`src/rtl/cp0_regfile_pkg.sv`:
```
// Shared CPU package for the CP0 register file.
// Holds the CP0 {rd,sel} address constants, the exception code enumeration
// and the packed layouts of the Status and Cause registers.
package cp0_regfile_pkg;

  localparam logic [7:0] CP0_ADDR_BADVADDR = {5'd8,  3'd0};
  localparam logic [7:0] CP0_ADDR_COUNT    = {5'd9,  3'd0};
  localparam logic [7:0] CP0_ADDR_COMPARE  = {5'd11, 3'd0};
  localparam logic [7:0] CP0_ADDR_STATUS   = {5'd12, 3'd0};
  localparam logic [7:0] CP0_ADDR_CAUSE    = {5'd13, 3'd0};
  localparam logic [7:0] CP0_ADDR_EPC      = {5'd14, 3'd0};
  localparam logic [7:0] CP0_ADDR_PRID     = {5'd15, 3'd0};
  localparam logic [7:0] CP0_ADDR_CONFIG   = {5'd16, 3'd0};

  typedef enum logic [4:0] {
    EXC_INT  = 5'd0,
    EXC_ADEL = 5'd4,
    EXC_ADES = 5'd5,
    EXC_SYS  = 5'd8,
    EXC_BP   = 5'd9,
    EXC_RI   = 5'd10,
    EXC_OV   = 5'd12,
    EXC_TR   = 5'd13
  } exc_code_t;

  typedef struct packed {
    logic [8:0] rsvd_hi;   // 31:23
    logic       bev;       // 22
    logic [5:0] rsvd_mid;  // 21:16
    logic [7:0] im;        // 15:8
    logic [5:0] rsvd_lo;   // 7:2
    logic       exl;       // 1
    logic       ie;        // 0
  } cp0_status_t;

  typedef struct packed {
    logic        bd;        // 31
    logic        ti;        // 30
    logic [13:0] rsvd_hi;   // 29:16
    logic [7:0]  ip;        // 15:8
    logic        rsvd_mid;  // 7
    logic [4:0]  exc_code;  // 6:2
    logic [1:0]  rsvd_lo;   // 1:0
  } cp0_cause_t;

endpackage

```
`src/rtl/cp0_timer.sv`:
```
// CP0 Count/Compare timer.
// Count advances once every second clock using a toggle bit; an MTC0 to
// Count loads the value and restarts the toggle. Compare is plain storage.
// Optional macro CP0_TIMER_INT_EN: TI becomes a sticky Count==Compare flag
// cleared by an MTC0 to Compare; without it TI is tied to 0.
// Ports:
//   clk, reset            clock, synchronous active-high reset
//   count_we, compare_we  qualified MTC0 strobes for Count / Compare
//   wdata                 MTC0 data
//   count, compare        register contents
//   ti                    timer interrupt flag (Cause.TI)
module cp0_timer (
  input  logic        clk,
  input  logic        reset,
  input  logic        count_we,
  input  logic        compare_we,
  input  logic [31:0] wdata,
  output logic [31:0] count,
  output logic [31:0] compare,
  output logic        ti
);

  logic tick_q;

  always_ff @(posedge clk) begin
    if (reset) begin
      count   <= 32'd0;
      compare <= 32'd0;
      tick_q  <= 1'b0;
    end else begin
      // A Count write beats the increment and restarts the half-rate phase.
      if (count_we) begin
        count  <= wdata;
        tick_q <= 1'b0;
      end else begin
        tick_q <= ~tick_q;
        if (tick_q) count <= count + 32'd1;
      end
      if (compare_we) compare <= wdata;
    end
  end

`ifdef CP0_TIMER_INT_EN
  always_ff @(posedge clk) begin
    if (reset)                  ti <= 1'b0;
    else if (compare_we)        ti <= 1'b0;   // clear wins over a same-cycle match
    else if (count == compare)  ti <= 1'b1;
  end
`else
  assign ti = 1'b0;
`endif

endmodule

```
`src/rtl/cp0_regfile.sv`:
```
// Coprocessor-0 register file and SPU CP0 read/write responder.
// Holds BadVAddr, Count, Compare, Status, Cause, EPC, PRId and Config,
// applies exception / ERET events from commit and reports the EPC redirect
// target, Status.EXL and the interrupt request.
// Optional macro CP0_TIMER_INT_EN (in cp0_timer): Count==Compare timer
// interrupt feeding Cause.TI and IP7.
// Ports:
//   clk, reset                      clock, synchronous active-high reset
//   cp0_we/cp0_addr/cp0_wdata       MTC0 port, cp0_addr = {rd,sel}
//   cp0_rdata                       MFC0 data, combinational from cp0_addr
//   exc_valid/exc_code/exc_pc/exc_bd, exc_badvaddr_valid/exc_badvaddr
//                                   committed exception event
//   eret_valid                      committed ERET
//   int_i                           level-sensitive hardware interrupts
//   epc_o, status_exl_o, int_pending_o  outputs to commit
module cp0_regfile
  import cp0_regfile_pkg::*;
#(
  parameter logic [31:0] PRID_VALUE   = 32'h0001_8003,
  parameter logic [31:0] CONFIG_VALUE = 32'h8000_0003
) (
  input  logic        clk,
  input  logic        reset,
  input  logic        cp0_we,
  input  logic [7:0]  cp0_addr,
  input  logic [31:0] cp0_wdata,
  output logic [31:0] cp0_rdata,
  input  logic        exc_valid,
  input  logic [4:0]  exc_code,
  input  logic [31:0] exc_pc,
  input  logic        exc_bd,
  input  logic        exc_badvaddr_valid,
  input  logic [31:0] exc_badvaddr,
  input  logic        eret_valid,
  input  logic [5:0]  int_i,
  output logic [31:0] epc_o,
  output logic        status_exl_o,
  output logic        int_pending_o
);

  logic [31:0] badvaddr, epc, count, compare;
  logic [7:0]  status_im;
  logic        status_exl, status_ie;
  logic        cause_bd, ti;
  exc_code_t   cause_exc;
  logic [5:0]  int_q;
  logic [1:0]  cause_ipsw;
  logic [7:0]  cause_ip;
  logic        wr_ok;
  cp0_status_t status_rd;
  cp0_cause_t  cause_rd;

  // An exception flushes the instruction carrying any MTC0.
  assign wr_ok = cp0_we & ~exc_valid;

  cp0_timer u_timer (
    .clk        (clk),
    .reset      (reset),
    .count_we   (wr_ok && (cp0_addr == CP0_ADDR_COUNT)),
    .compare_we (wr_ok && (cp0_addr == CP0_ADDR_COMPARE)),
    .wdata      (cp0_wdata),
    .count      (count),
    .compare    (compare),
    .ti         (ti)
  );

  always_ff @(posedge clk) begin
    if (reset) begin
      badvaddr   <= 32'd0;
      epc        <= 32'd0;
      status_im  <= 8'd0;
      status_exl <= 1'b0;
      status_ie  <= 1'b0;
      cause_bd   <= 1'b0;
      cause_exc  <= EXC_INT;
      cause_ipsw <= 2'd0;
      int_q      <= 6'd0;
    end else begin
      int_q <= int_i;
      if (exc_valid) begin
        // A nested exception keeps the original return point.
        if (!status_exl) begin
          epc      <= exc_bd ? exc_pc - 32'd4 : exc_pc;
          cause_bd <= exc_bd;
        end
        cause_exc  <= exc_code_t'(exc_code);
        status_exl <= 1'b1;
        if (exc_badvaddr_valid) badvaddr <= exc_badvaddr;
      end else begin
        if (wr_ok && (cp0_addr == CP0_ADDR_STATUS)) begin
          status_im  <= cp0_wdata[15:8];
          status_ie  <= cp0_wdata[0];
          status_exl <= cp0_wdata[1] & ~eret_valid;
        end else if (eret_valid) begin
          status_exl <= 1'b0;
        end
        if (wr_ok && (cp0_addr == CP0_ADDR_CAUSE)) cause_ipsw <= cp0_wdata[9:8];
        if (wr_ok && (cp0_addr == CP0_ADDR_EPC))   epc        <= cp0_wdata;
      end
    end
  end

  assign cause_ip = {int_q[5] | ti, int_q[4:0], cause_ipsw};

  always_comb begin
    status_rd      = '0;
    status_rd.bev  = 1'b1;
    status_rd.im   = status_im;
    status_rd.exl  = status_exl;
    status_rd.ie   = status_ie;
    cause_rd          = '0;
    cause_rd.bd       = cause_bd;
    cause_rd.ti       = ti;
    cause_rd.ip       = cause_ip;
    cause_rd.exc_code = cause_exc;
  end

  always_comb begin
    cp0_rdata = 32'd0;
    case (cp0_addr)
      CP0_ADDR_BADVADDR: cp0_rdata = badvaddr;
      CP0_ADDR_COUNT:    cp0_rdata = count;
      CP0_ADDR_COMPARE:  cp0_rdata = compare;
      CP0_ADDR_STATUS:   cp0_rdata = status_rd;
      CP0_ADDR_CAUSE:    cp0_rdata = cause_rd;
      CP0_ADDR_EPC:      cp0_rdata = epc;
      CP0_ADDR_PRID:     cp0_rdata = PRID_VALUE;
      CP0_ADDR_CONFIG:   cp0_rdata = CONFIG_VALUE;
      default:           cp0_rdata = 32'd0;
    endcase
  end

  assign epc_o         = epc;
  assign status_exl_o  = status_exl;
  assign int_pending_o = status_ie & ~status_exl & (|(cause_ip & status_im));

endmodule

```
`config.mk`:
```
export PLATFORM = ihp-sg13g2
export DESIGN_NAME = cp0_regfile
export DESIGN_NICKNAME = d
export VERILOG_FILES = /design/src/rtl/cp0_regfile_pkg.sv /design/src/rtl/cp0_timer.sv /design/src/rtl/cp0_regfile.sv
export SDC_FILE = /design/constraint.sdc
export NUM_CORES = 1
export LEC_CHECK = 0
export ABC_CLOCK_PERIOD_IN_PS = 1400
export BUFFER_PORTS_ARGS = -buffer_cell sg13g2_buf_2
export CORE_AREA = 18 18 168 230
export CTS_BUF_LIST = sg13g2_buf_4
export CTS_CLUSTER_DIAMETER = 120
export CTS_CLUSTER_SIZE = 7
export DETAILED_ROUTE_END_ITERATION = 6
export DIE_AREA = 0 0 186 248
export PLACE_DENSITY_LB_ADDON = 0.15
export SLEW_MARGIN = 20
export SYNTH_ARGS = -nofsm -noshare
export SYNTH_HDL_FRONTEND = slang
export SYNTH_SLANG_ARGS = --single-unit
```
`constraint.sdc`:
```
create_clock -name clk -period 1.4 [get_ports clk]
set_input_delay 0.14 -clock clk [delete_from_list [all_inputs] [get_ports clk]]
set_output_delay 0.14 -clock clk [all_outputs]
set_load 0.1 [all_outputs]
```
; ---- After elaboration in Yosys (flattened, before gate mapping)
; Index checks and enable logic that the tools add are counted.
[totals]
ff_bits = 153
latchBits = 0
mem_bits_rw = 0
mem_bits_ro = 0
out_inout_bits = 66
wordCells = 57
mem_count = 0
[op_classes]
n_addsub = 2
mul = 0
div_mod_pow = 0
magnitude_cmp = 0
n_eq_ne = 9
shift = 0
muxes = 10
bitwise = 9
reduce_logical = 15
[ops]
columns = operator, n
row1 = $pmux W32 S8, 1
row2 = $mux W32, 6
row3 = $eq A8 B7 Y1 const B, 7
row4 = $add A32 B1 Y32 const B, 1
row5 = $sub A32 B3 Y32 const B, 1
row6 = $reduce_and A2 Y1, 5
row7 = $and A8 B8 Y8, 1
row8 = $eq A8 B8 Y1 const B, 1
row9 = $reduce_or A8 Y1, 1
row10 = $logic_and A1 B1 Y1, 5
row11 = $and A1 B1 Y1, 4
row12 = $not A1 Y1, 4
row13 = $reduce_bool A2 Y1, 2
row14 = $mux W1, 3
row15 = $reduce_bool A3 Y1, 1
row16 = $ne A2 B2 Y1 const B, 1
row17 = $reduce_or A2 Y1, 1

; ---- Depth between registers and ports, before layout
; Gate-level depths: netlist of the first run.
[logic_depth]
depth_word = 5
depth_mapped = 9

; ---- By module
; A second synthesis of the first run with hierarchy kept.
[unflattened]
cells_unflattened = 1148
area_unflattened_um2 = 17028.0
[by_module_without_submodules]
columns = mod, n_inst, cells_per_inst, area_each_um2, seq_area_each_um2
row1 = cp0_regfile, 1, 766, 10761.1, 4311.0
row2 = cp0_timer, 1, 382, 6266.9, 3184.3

; ---- Least setup slack after synthesis of the first run
; Ideal clock, no wire load.
[synth_path]
kind = in2out
startpoint = in cp0_addr[4]
endpoint = out cp0_rdata[2]
arrival_time_ps = 1461
t_required_ps = 1260
setup_slack_ps = -201
path_stages = 6
cell_sequence = buf_2 -> nor2b_1 -> buf_2 -> buf_1 -> a22oi_1 -> o21ai_1
[synth_via]
elab_chain_len = 2
[synth_lines]
columns = element, line
row1 = from (decl), cp0_regfile.sv:25  ; input logic [7:0] cp0_addr,
row2 = $eq A8 B8 Y1 or $eq A8 B7 Y1 (tied branches), cp0_regfile.sv:120  ; case (cp0_addr)
row3 = $pmux W32 S8 (*), cp0_regfile.sv:120
row4 = to (decl), cp0_regfile.sv:27  ; output logic [31:0] cp0_rdata,
; Mark *: on every way between the ends. The rest lies on a longest branch, timed or not.

; ---- Worst setup path in the final report of the first run
[layout_path]
startpoint = reg u_timer.count[9]
endpoint = out cp0_rdata[9]
[layout_via]
elab_chain_len = 1
[layout_lines]
columns = element, line
row1 = from (decl), cp0_timer.sv:18  ; output logic [31:0] count,
row2 = from (signal assigned), cp0_timer.sv:33  ; count <= wdata;
row3 = from (signal assigned), cp0_timer.sv:37  ; if (tick_q) count <= count + 32'd1;
row4 = $pmux W32 S8, cp0_regfile.sv:120
; No other way between the ends.

==> results of run 1 <==
## area by class of cell
cell class | instances | area (µm²)
clock buffers | 49 | 711.2
clock inverters | 7 | 38.10
fillers | 1361 | 7089
inverters | 19 | 107.1
multi-input cells | 848 | 8459
flip-flops and latches | 153 | 7523
tie cells | 153 | 1110
repair buffers | 456 | 6098
## cells in the mapped netlist
master    number  area (µm²)
nand2_1      229        1662
dfrbpq_1     153        7495
a21oi_1      123        1116
o21ai_1       75       680.4
buf_1         52       377.4
a22oi_1       45       488.2
nor2_1        45       326.6
mux2_1        39       707.6
nor3_1        39       353.8
nand3_1       37       335.7
xnor2_1       35       508.0
buf_2         30       272.2
nor4_1        24       261.3
inv_1         18       97.98
nand2b_1      18       163.3
nor2b_1       18       163.3
and2_1        14       127.0
nand4_1       14       152.4
and3_1        13       165.1
and4_1        12       174.2
a21o_1        10       127.0
buf_8         10       235.9
or2_1          9       81.65
a221oi_1       8       116.1
xor2_1         8       116.1
nand3b_1       7       88.91
buf_4          6       87.09
nor4_2         6       130.6
or3_1          6       76.20
nor2_2         4       43.55
or4_1          4       58.06
nor3_2         3       48.99
and3_2         1       12.70
inv_2          1       7.258
nand2_2        1       10.89
nor2b_2        1       12.70
tiehi          1       7.258
## sequential cells by signal, summed over array words and instances (netlist names), 2 cells and up
| register | cells |
|---|---|
| u_timer.compare | 32 |
| int_q | 6 |
| status_im | 8 |
| epc_o | 32 |
| cause_ipsw | 2 |
| badvaddr | 32 |
| cause_exc | 5 |
| u_timer.count | 32 |
## worst max-delay path: cells and delay by family (launching register included)
kind	cells	cell delay [ns]
and+or+nand+nor	2	0.17
buffers and inverters	2	0.19
DFF	1	0.21
muxes	1	0.11
AOI/OAI and AO/OA	2	0.21
## where the power goes
part           internal, mW  total (mW)  switching [mW]
Combinational         0.452        1.12           0.672
Clock                  1.29        2.50            1.20
Sequential             6.05        6.14          0.0833
## per-stage QoR
stage               setup WS [ns]  hold slack, ns  utilization  total power [mW]
finish                  -0.007103         0.03745       0.7723             9.758
floorplan                 -0.1012          0.2301            -             6.767
detailed placement       -0.01583          0.2893       0.6889             7.148
global route              -0.1005        0.008311       0.7723             10.03
global placement          0.01222          0.2845       0.6889             7.131
CTS                      -0.03006        0.001246       0.7576             9.692
## path summary, 6_finish.rpt
check | startpoint | endpoint | depth (start not counted)
worst max-delay path | u_timer.count[9]$_SDFFE_PP0P_ | cp0_rdata[9] | 7
worst min-delay path | exc_pc[20] | epc_o[20]$_SDFFE_PP0P_ | 3
worst max register to register | u_timer.count[12]$_SDFFE_PP0P_ | u_timer.count[27]$_SDFFE_PP0P_ | 7
worst min register to register | u_timer.compare[26]$_SDFFE_PP0P_ | u_timer.compare[26]$_SDFFE_PP0P_ | 2
## repair_timing
item / in CTS / in global routing
endpoints found under the setup margin: 17 / 33
pin swaps: 6 / 24
gates resized for setup: 15 / 60
endpoints found under the hold margin: 118 / 2
setup buffers: 1 / 10
gates cloned: 0 / 0
hold buffers: 82 / 2
## metal layers
metal	routed length (µm)	share of wire	global-route usage	vias up
Metal4	1946	0.042	0	2
Metal5	12	0.00026	0	-
Metal3	20770	0.45	0.2091	329
Metal1	-	-	-	4989
Metal2	23810	0.51	0.3224	4529
## cells by family (layout without fill, tap and decap cells)
group,count (synthesis),after routing
simple gates,505,505
compound gates,261,261
flops,153,153
buf+inv,117,531
xor+xnor,43,43
mux,39,39
other cells,1,153
==> results.toml, run 1 <==
[yosys]
ys_seq_area_frac = 0.4438
synth_area_per_cell_um2 = 15.09
synth_mux_area_frac = 0.04190
synth_comb_area_leader = "simple AND/OR/NAND/NOR gates"
synth_warnings = 1
synth-compound-area-share = 0.1497
synth-simple-area-share = 0.2634
synth_xor_area_frac = 0.03696
syn_inst = 1119
ys_ff_latch = 153
synth_area_mm2 = 0.01689
yosys.cell_types.count = 37

[timing]
finalCritPeriodShare = 1.005
maxSlewHeadroom = 0.8981
worstMarginPinSlew_ns = 0.2555
hold_viol_final = 0
drv_fanout = 1
fin_tns_setup_ns = -0.01374
fin_crit_ns = 1.407
worst_slack_ns = -0.007103
fmax_mhz = 710.7
grt_setup_unrepaired = "yes"
final_max_slew_viol_count = 0
finalSetupViolCount = 2
skew_ns = 0.01189

[critical_path]
worstPathArrival_ns = 1.27
crit_slowest_cell = "dfrbpq_2"
startpoint_type = "register"
crit_path_end_kind = "output pin"
crit_fanout = 3
critPathKind = "reg -> out"
rrSetupSlack_ns = 0.05
required_ns = 1.26
cpPeakStageDelay_ns = 0.21
crit_chain = "buf_8 > mux2_1 > a22oi_1 > nor2_2 > a21oi_2 > nand2_2 > buf_16"

[global_route]
antenna_found_initial = 0
gr-total-overflow = 0
track_usage = 0.1304
first_global_vias = 9657
grt_max_degree = 17
grt_first_pass_wirelength_um = 68570

[die]
start_util = 0.5425
tap_cells = 0
die_x_um = 186
die_y_um = 248
dieArea_mm2 = 0.04613
coreArea_mm2 = 0.03114
rows = 55
io_pins = 188

[clocking]
numCtsBuffers = 49
clock_latency_ns = 0.39
cts_tree = "done"
clockBufferDepth = 3
clock-sinks = 153
cts_max_level = 5
clkTransAtPathRegs_ns = 0.05
clk_root_buffer_cell = "buf_4"

[placed_design]
port-buffer-count = 187
postPlaceCellArea_mm2 = 0.02145
dp.cells = 1535
dp_hpwl_um = 35990
gp_congestion = 0.5472

[pwr]
powerDensity_mw_per_mm2 = 405.8
worst_ir_drop_vdd_uv = 6267
power_leakage_nw = 634.6

[detailed_routing]
drt_iter0_drc = 699
wl_per_cell_um = 27.62
final_antenna_net_count = 0
drt_pass1_iterations = 4
routed-via-count = 9849
drc = 0
viasPerCell = 5.845
drt-total-wl_um = 46540

[status]
violations = "max-fanout violations, negative setup slack"
outcome = "finished, violations left"

[final_layout]
antenna_cells = 0
drive_above_1_share = 0.2113
layout_commonest_cell = "nand2_1"
layout.cells.non_filler = 1685
nets = 1802
mostFrequentLayoutCells = "nand2_1 (216), buf_2 (179), tiehi (153)"
stdcell_area_mm2 = 0.02405
syn_to_final_growth_pct = 42.37

[job]
max_cap_violations = 0

[worst_hold_path]
hold_class = "in -> reg"
Power figures use the tool's default switching activity.
==> run 2: changes to the inputs <==
--- a/config.mk
+++ b/config.mk
@@ -5,7 +5,7 @@
 export SDC_FILE = /design/constraint.sdc
 export NUM_CORES = 1
 export LEC_CHECK = 0
-export ABC_CLOCK_PERIOD_IN_PS = 1400
+export ABC_CLOCK_PERIOD_IN_PS = 1630
 export BUFFER_PORTS_ARGS = -buffer_cell sg13g2_buf_2
 export CORE_AREA = 18 18 168 230
 export CTS_BUF_LIST = sg13g2_buf_4
==> constraint.sdc (replaced) <==
create_clock -name clk -period 1.63 [get_ports clk]
set_input_delay 0.2445 -clock clk [delete_from_list [all_inputs] [get_ports clk]]
set_output_delay 0.2445 -clock clk [all_outputs]
set_load 0.1 [all_outputs]
==> results.toml, run 2 (synthesized netlist as in run 1, its figures left out) <==
[clocking]
clkTransAtPathRegs_ns = 0.04
clockBufferDepth = 3
clock-sinks = 153
clock_latency_ns = 0.40
clk_root_buffer_cell = "buf_4"
cts_tree = "done"
cts_max_level = 5
numCtsBuffers = 49

[critical_path]
critPathKind = "in -> out"
ff2ff_path_depth = 6
crit_path_end_kind = "output pin"
crit_buf_inv = 3
crit_slowest_cell = "or4_1"
crit_fanout = 6
startpoint_type = "primary input"
rrSetupSlack_ns = 0.19
worstPathArrival_ns = 1.34
required_ns = 1.39
timing.rr.end = "u_timer.count[19]$_SDFFE_PP0P_"
crit_chain = "buf_2 > or4_1 > buf_1 > nor3_2 > a22oi_1 > nand2_2 > buf_16"
critPathTopFamily = "simple AND/OR/NAND/NOR gates"
cpPeakStageDelay_ns = 0.30
r2r-start = "u_timer.count[12]$_SDFFE_PP0P_"

[die]
rows = 55
start_util = 0.5425
tap_cells = 0
die_y_um = 248
dieArea_mm2 = 0.04613
coreArea_mm2 = 0.03114
die_x_um = 186
io_pins = 188

[placed_design]
postPlaceCellArea_mm2 = 0.02125
dp_hpwl_um = 35680
port-buffer-count = 187
gp_congestion = 0.5414

[timing]
skew_ns = 0.01807
final_max_slew_viol_count = 0
hold_viol_final = 0
maxSlewHeadroom = 0.8587
drv_fanout = 1
fin_crit_ns = 1.586
worstMarginPinSlew_ns = 0.3543
finalSetupViolCount = 0
fmax_mhz = 630.6
finalCritPeriodShare = 0.9729
fin_tns_setup_ns = 0
hold_ws_ns = 0.02506

[final_layout]
drive_above_1_share = 0.1889
nets = 1721
antenna_cells = 0
syn_to_final_growth_pct = 33.42
nFillCells = 1519
layout_commonest_cell = "nand2_1"
final_util = 0.7238
stdcell_area_mm2 = 0.02253
mostFrequentLayoutCells = "nand2_1 (227), buf_2 (179), tiehi (153)"

[pwr]
powerDensity_mw_per_mm2 = 366.7
worst_ir_drop_vdd_uv = 7203
power_leakage_nw = 682.1

[global_route]
gr-total-overflow = 0
first_global_vias = 9485
track_usage = 0.1243
grt_first_pass_wirelength_um = 65200
grt_max_degree = 17
antenna_found_initial = 0

[status]
violations = "max-fanout violations"
outcome = "finished, violations left"

[detailed_routing]
drt-total-wl_um = 43480
viasPerCell = 5.885
drt_iter0_drc = 598
drc = 0
wl_per_cell_um = 27.10
drt_pass1_iterations = 5
final_antenna_net_count = 0
routed-via-count = 9439

[worst_hold_path]
worstHoldPathCells = 3
hold_class = "in -> reg"
min_from = "exc_badvaddr[25]"
hold_path_end = "badvaddr[25]$_SDFFE_PP0P_"

[job]
max_cap_violations = 0
## run 2: layout make-up
type	instances	area, µm²	share of cell area
Clock buffer	49	711.2	0.03156
Clock inverter	7	38.10	0.001691
Inverter	19	105.2	0.004670
Multi-Input combinational cell	848	8335	0.3699
Sequential cell	153	7497	0.3327
Tie cell	153	1110	0.04928
Timing Repair Buffer	375	4737	0.2102
## run 2: metal layers
metal   wire [µm]  vias up  track usage
Metal5         78        -            0
Metal4       2074        4     0.005488
Metal3      20160      327       0.2068
Metal2      21160     4279       0.2924
Metal1          -     4829            -
## run 2: per-stage QoR
stage | worst slack [ns] | std cells | total power, mW
2_1_floorplan | -0.08016 | 1271 | 5.812
3_3_place_gp | 0.01075 | 1517 | 6.124
6_report | 0.04413 | 1604 | 8.263
3_5_place_dp | -0.01023 | 1517 | 6.134
5_1_grt | -0.04629 | 1604 | 8.488
4_1_cts | 0.01886 | 1579 | 8.206
## run 2: what timing repair did
item	4_1_cts	5_1_grt
setup endpoints to repair	7	19
setup buffers	0	3
pin swaps	0	4
endpoints found under the hold margin	6	22
gates resized for setup	1	7
hold buffers	6	22
## run 2: worst max-delay path by stage
stage,end,from,cells after the start
global placement,cp0_rdata[20],cp0_addr[0],8
detailed placement,cp0_rdata[24],cp0_addr[0],8
finish,cp0_rdata[11],cp0_addr[2],7
CTS,cp0_rdata[16],cp0_addr[0],8
global route,cp0_rdata[11],cp0_addr[2],7
floorplan,cp0_rdata[16],cp0_addr[2],5
## run 2: worst register-to-register path: cells and delay by family, from the launching register on
family,cells,stage delay [ns]
AOI/OAI and AO/OA,1,0.09
xor gates and xnor gates,1,0.14
buffers and inverters,1,0.21
DFF,1,0.25
and+or+nand+nor,3,0.64
## run 2: where the power goes
group          total (mW)  internal (mW)  switching (mW)
sequential           5.27           5.20          0.0713
combinational       0.859          0.308           0.550
clock                2.14           1.11            1.02
total                8.26           6.62            1.65
==> run 3: changes to the inputs <==
--- a/config.mk
+++ b/config.mk
@@ -7,12 +7,15 @@
 export LEC_CHECK = 0
 export ABC_CLOCK_PERIOD_IN_PS = 1630
 export BUFFER_PORTS_ARGS = -buffer_cell sg13g2_buf_2
-export CORE_AREA = 18 18 168 230
+export CELL_PAD_IN_SITES_DETAIL_PLACEMENT = 0
+export CELL_PAD_IN_SITES_GLOBAL_PLACEMENT = 1
+export CORE_AREA = 18 18 176 242
 export CTS_BUF_LIST = sg13g2_buf_4
 export CTS_CLUSTER_DIAMETER = 120
 export CTS_CLUSTER_SIZE = 7
 export DETAILED_ROUTE_END_ITERATION = 6
-export DIE_AREA = 0 0 186 248
+export DIE_AREA = 0 0 194 260
+export GPL_TIMING_DRIVEN = 0
 export PLACE_DENSITY_LB_ADDON = 0.15
 export SLEW_MARGIN = 20
 export SYNTH_ARGS = -nofsm -noshare
==> results.toml, run 3 (synthesized netlist as in run 1, its figures left out) <==
[detailed_routing]
drt-metal2-wl_um = 26000
final_antenna_net_count = 0
routed-via-count = 10040
viasPerCell = 6.117
metal4_wirelength_um = 3122
wl_metal3_um = 22560
drt_pass1_iterations = 5
drt-total-wl_um = 51790
drt_iter0_drc = 704
wl_per_cell_um = 31.56
drc = 0

[die]
dieArea_mm2 = 0.05044
die_x_um = 194
rows = 59
die_y_um = 260
coreArea_mm2 = 0.03511
start_util = 0.4810
io_pins = 188
tap_cells = 0

[timing]
skew_ns = 0.01138
final_max_slew_viol_count = 0
worstMarginPinSlew_ns = 0.3823
maxSlewHeadroom = 0.8476
finalCritPeriodShare = 0.9987
drv_fanout = 1
hold_viol_final = 0
grt_setup_unrepaired = "yes"
worst_slack_ns = 0.002162
hold_ws_ns = 0.03487
finalSetupViolCount = 0
fin_crit_ns = 1.628
fmax_mhz = 614.3

[placed_design]
dp_hpwl_um = 41980
gp_congestion = 0.5325
pre_cts_ws_ns = -0.5941
port-buffer-count = 183

[pwr]
worst_ir_drop_vdd_uv = 11060
seq_power_share = 0.630
powerDensity_mw_per_mm2 = 368.2
switching_share = 0.2040
power_leakage_nw = 908.0
p_clk_frac = 0.256
p_int_mw = 6.659
pwr-share-comb = 0.114
switchingPower_mw = 1.707

[critical_path]
crit_chain = "buf_16 > or4_1 > buf_8 > buf_1 > buf_4 > nor2_2 > nand2_1 > o21ai_1 > a21o_1 > buf_8"
critPathTopFamily = "simple AND/OR/NAND/NOR gates"
crit_buf_inv = 5
path_common_cell = "buf_8"
worstPathArrival_ns = 1.38
startpoint_type = "primary input"
crit_path_end_kind = "output pin"
critPathKind = "in -> out"
crit_fanout = 7
required_ns = 1.39
crit_slowest_cell = "or4_1"
cpPeakStageDelay_ns = 0.23

[status]
outcome = "finished, violations left"
violations = "max-fanout violations"

[global_route]
first_global_vias = 9571
grt_first_pass_wirelength_um = 73840
gr-total-overflow = 0
track_usage = 0.1325
antenna_found_initial = 0
grt_max_degree = 17

[clocking]
clkTransAtPathRegs_ns = 0.04
cts_max_level = 5
clock-sinks = 153
numCtsBuffers = 49
clockBufferDepth = 3
clock_latency_ns = 0.39
cts_tree = "done"
clk_root_buffer_cell = "buf_4"

[final_layout]
drive_above_1_share = 0.2066
final_util = 0.6471
syn_to_final_growth_pct = 34.51
nets = 1758
layout_commonest_cell = "nand2_1"
antenna_cells = 0
mostFrequentLayoutCells = "nand2_1 (218), buf_2 (182), dfrbpq_1 (153), tiehi (153), a21oi_1 (123)"

[worst_hold_path]
hold_class = "in -> reg"

[job]
max_cap_violations = 0
run 3: area by class of cell:
cell class              count  area [µm²]
tie cells                 153        1110
repair buffers            314        3743
multi-input cells         848        8368
flip-flops and latches    153        7495
clock buffers              49       711.2
plain buffers              98        1145
clock inverters             7       38.10
fillers                  1853       12390
inverters                  19       108.9
run 3: timing repair:
item	CTS	global route
pin swaps	21	25
setup endpoints to repair	32	37
resized for setup	89	44
endpoints found under the hold margin	6	29
hold buffers	6	29
setup buffers	8	14
run 3: stage by stage:
stage          std cells  power [mW]  cell area, µm²   TNS [ns]
3_5_place_dp        1528       6.188           20310     -23.24
5_1_grt             1641       8.612           22720    -0.5261
6_report            1641       8.366           22720          0
3_3_place_gp        1454       6.143           19770     -6.356
4_1_cts             1598       8.287           21770  -0.003790
2_1_floorplan       1271       5.812           18110    -0.6348
run 3: tightest hold or removal path, delay by kind of cell:
family,cells,cell delay (ns)
AOI/OAI and AO/OA,1,0.05
buffers and inverters,1,0.06
and+or+nand+nor,1,0.03
run 3: power groups by stage:
stage	registers (mW)	logic (mW)	clock network [mW]
after floorplan	5.47	0.344	0
after global placement	5.33	0.811	0
after detailed placement	5.33	0.855	0
after CTS	5.27	0.883	2.13
after global routing	5.28	1.02	2.31
final	5.27	0.955	2.14
run 3: worst paths after layout:
kind | startpoint | endpoint | slack, ns | depth (start not counted)
worst max register to register | u_timer.tick_q$_SDFF_PP0_ | u_timer.count[20]$_SDFFE_PP0P_ | 0.11 | 9
worst min-delay path | exc_badvaddr[21] | badvaddr[21]$_SDFFE_PP0P_ | 0.03 | 3
worst max-delay path | cp0_addr[0] | cp0_rdata[14] | 0.002 | 10
worst min register to register | badvaddr[17]$_SDFFE_PP0P_ | badvaddr[17]$_SDFFE_PP0P_ | 0.30 | 2
run 3: routing by layer:
| metal | vias to the layer above | share of wire | GRT usage |
|---|---|---|---|
| Metal2 | 4705 | 0.50 | 0.3272 |
| Metal5 | - | 0.0021 | 0 |
| Metal1 | 4919 | - | - |
| Metal3 | 401 | 0.44 | 0.2068 |
| Metal4 | 13 | 0.060 | 0.006621 |
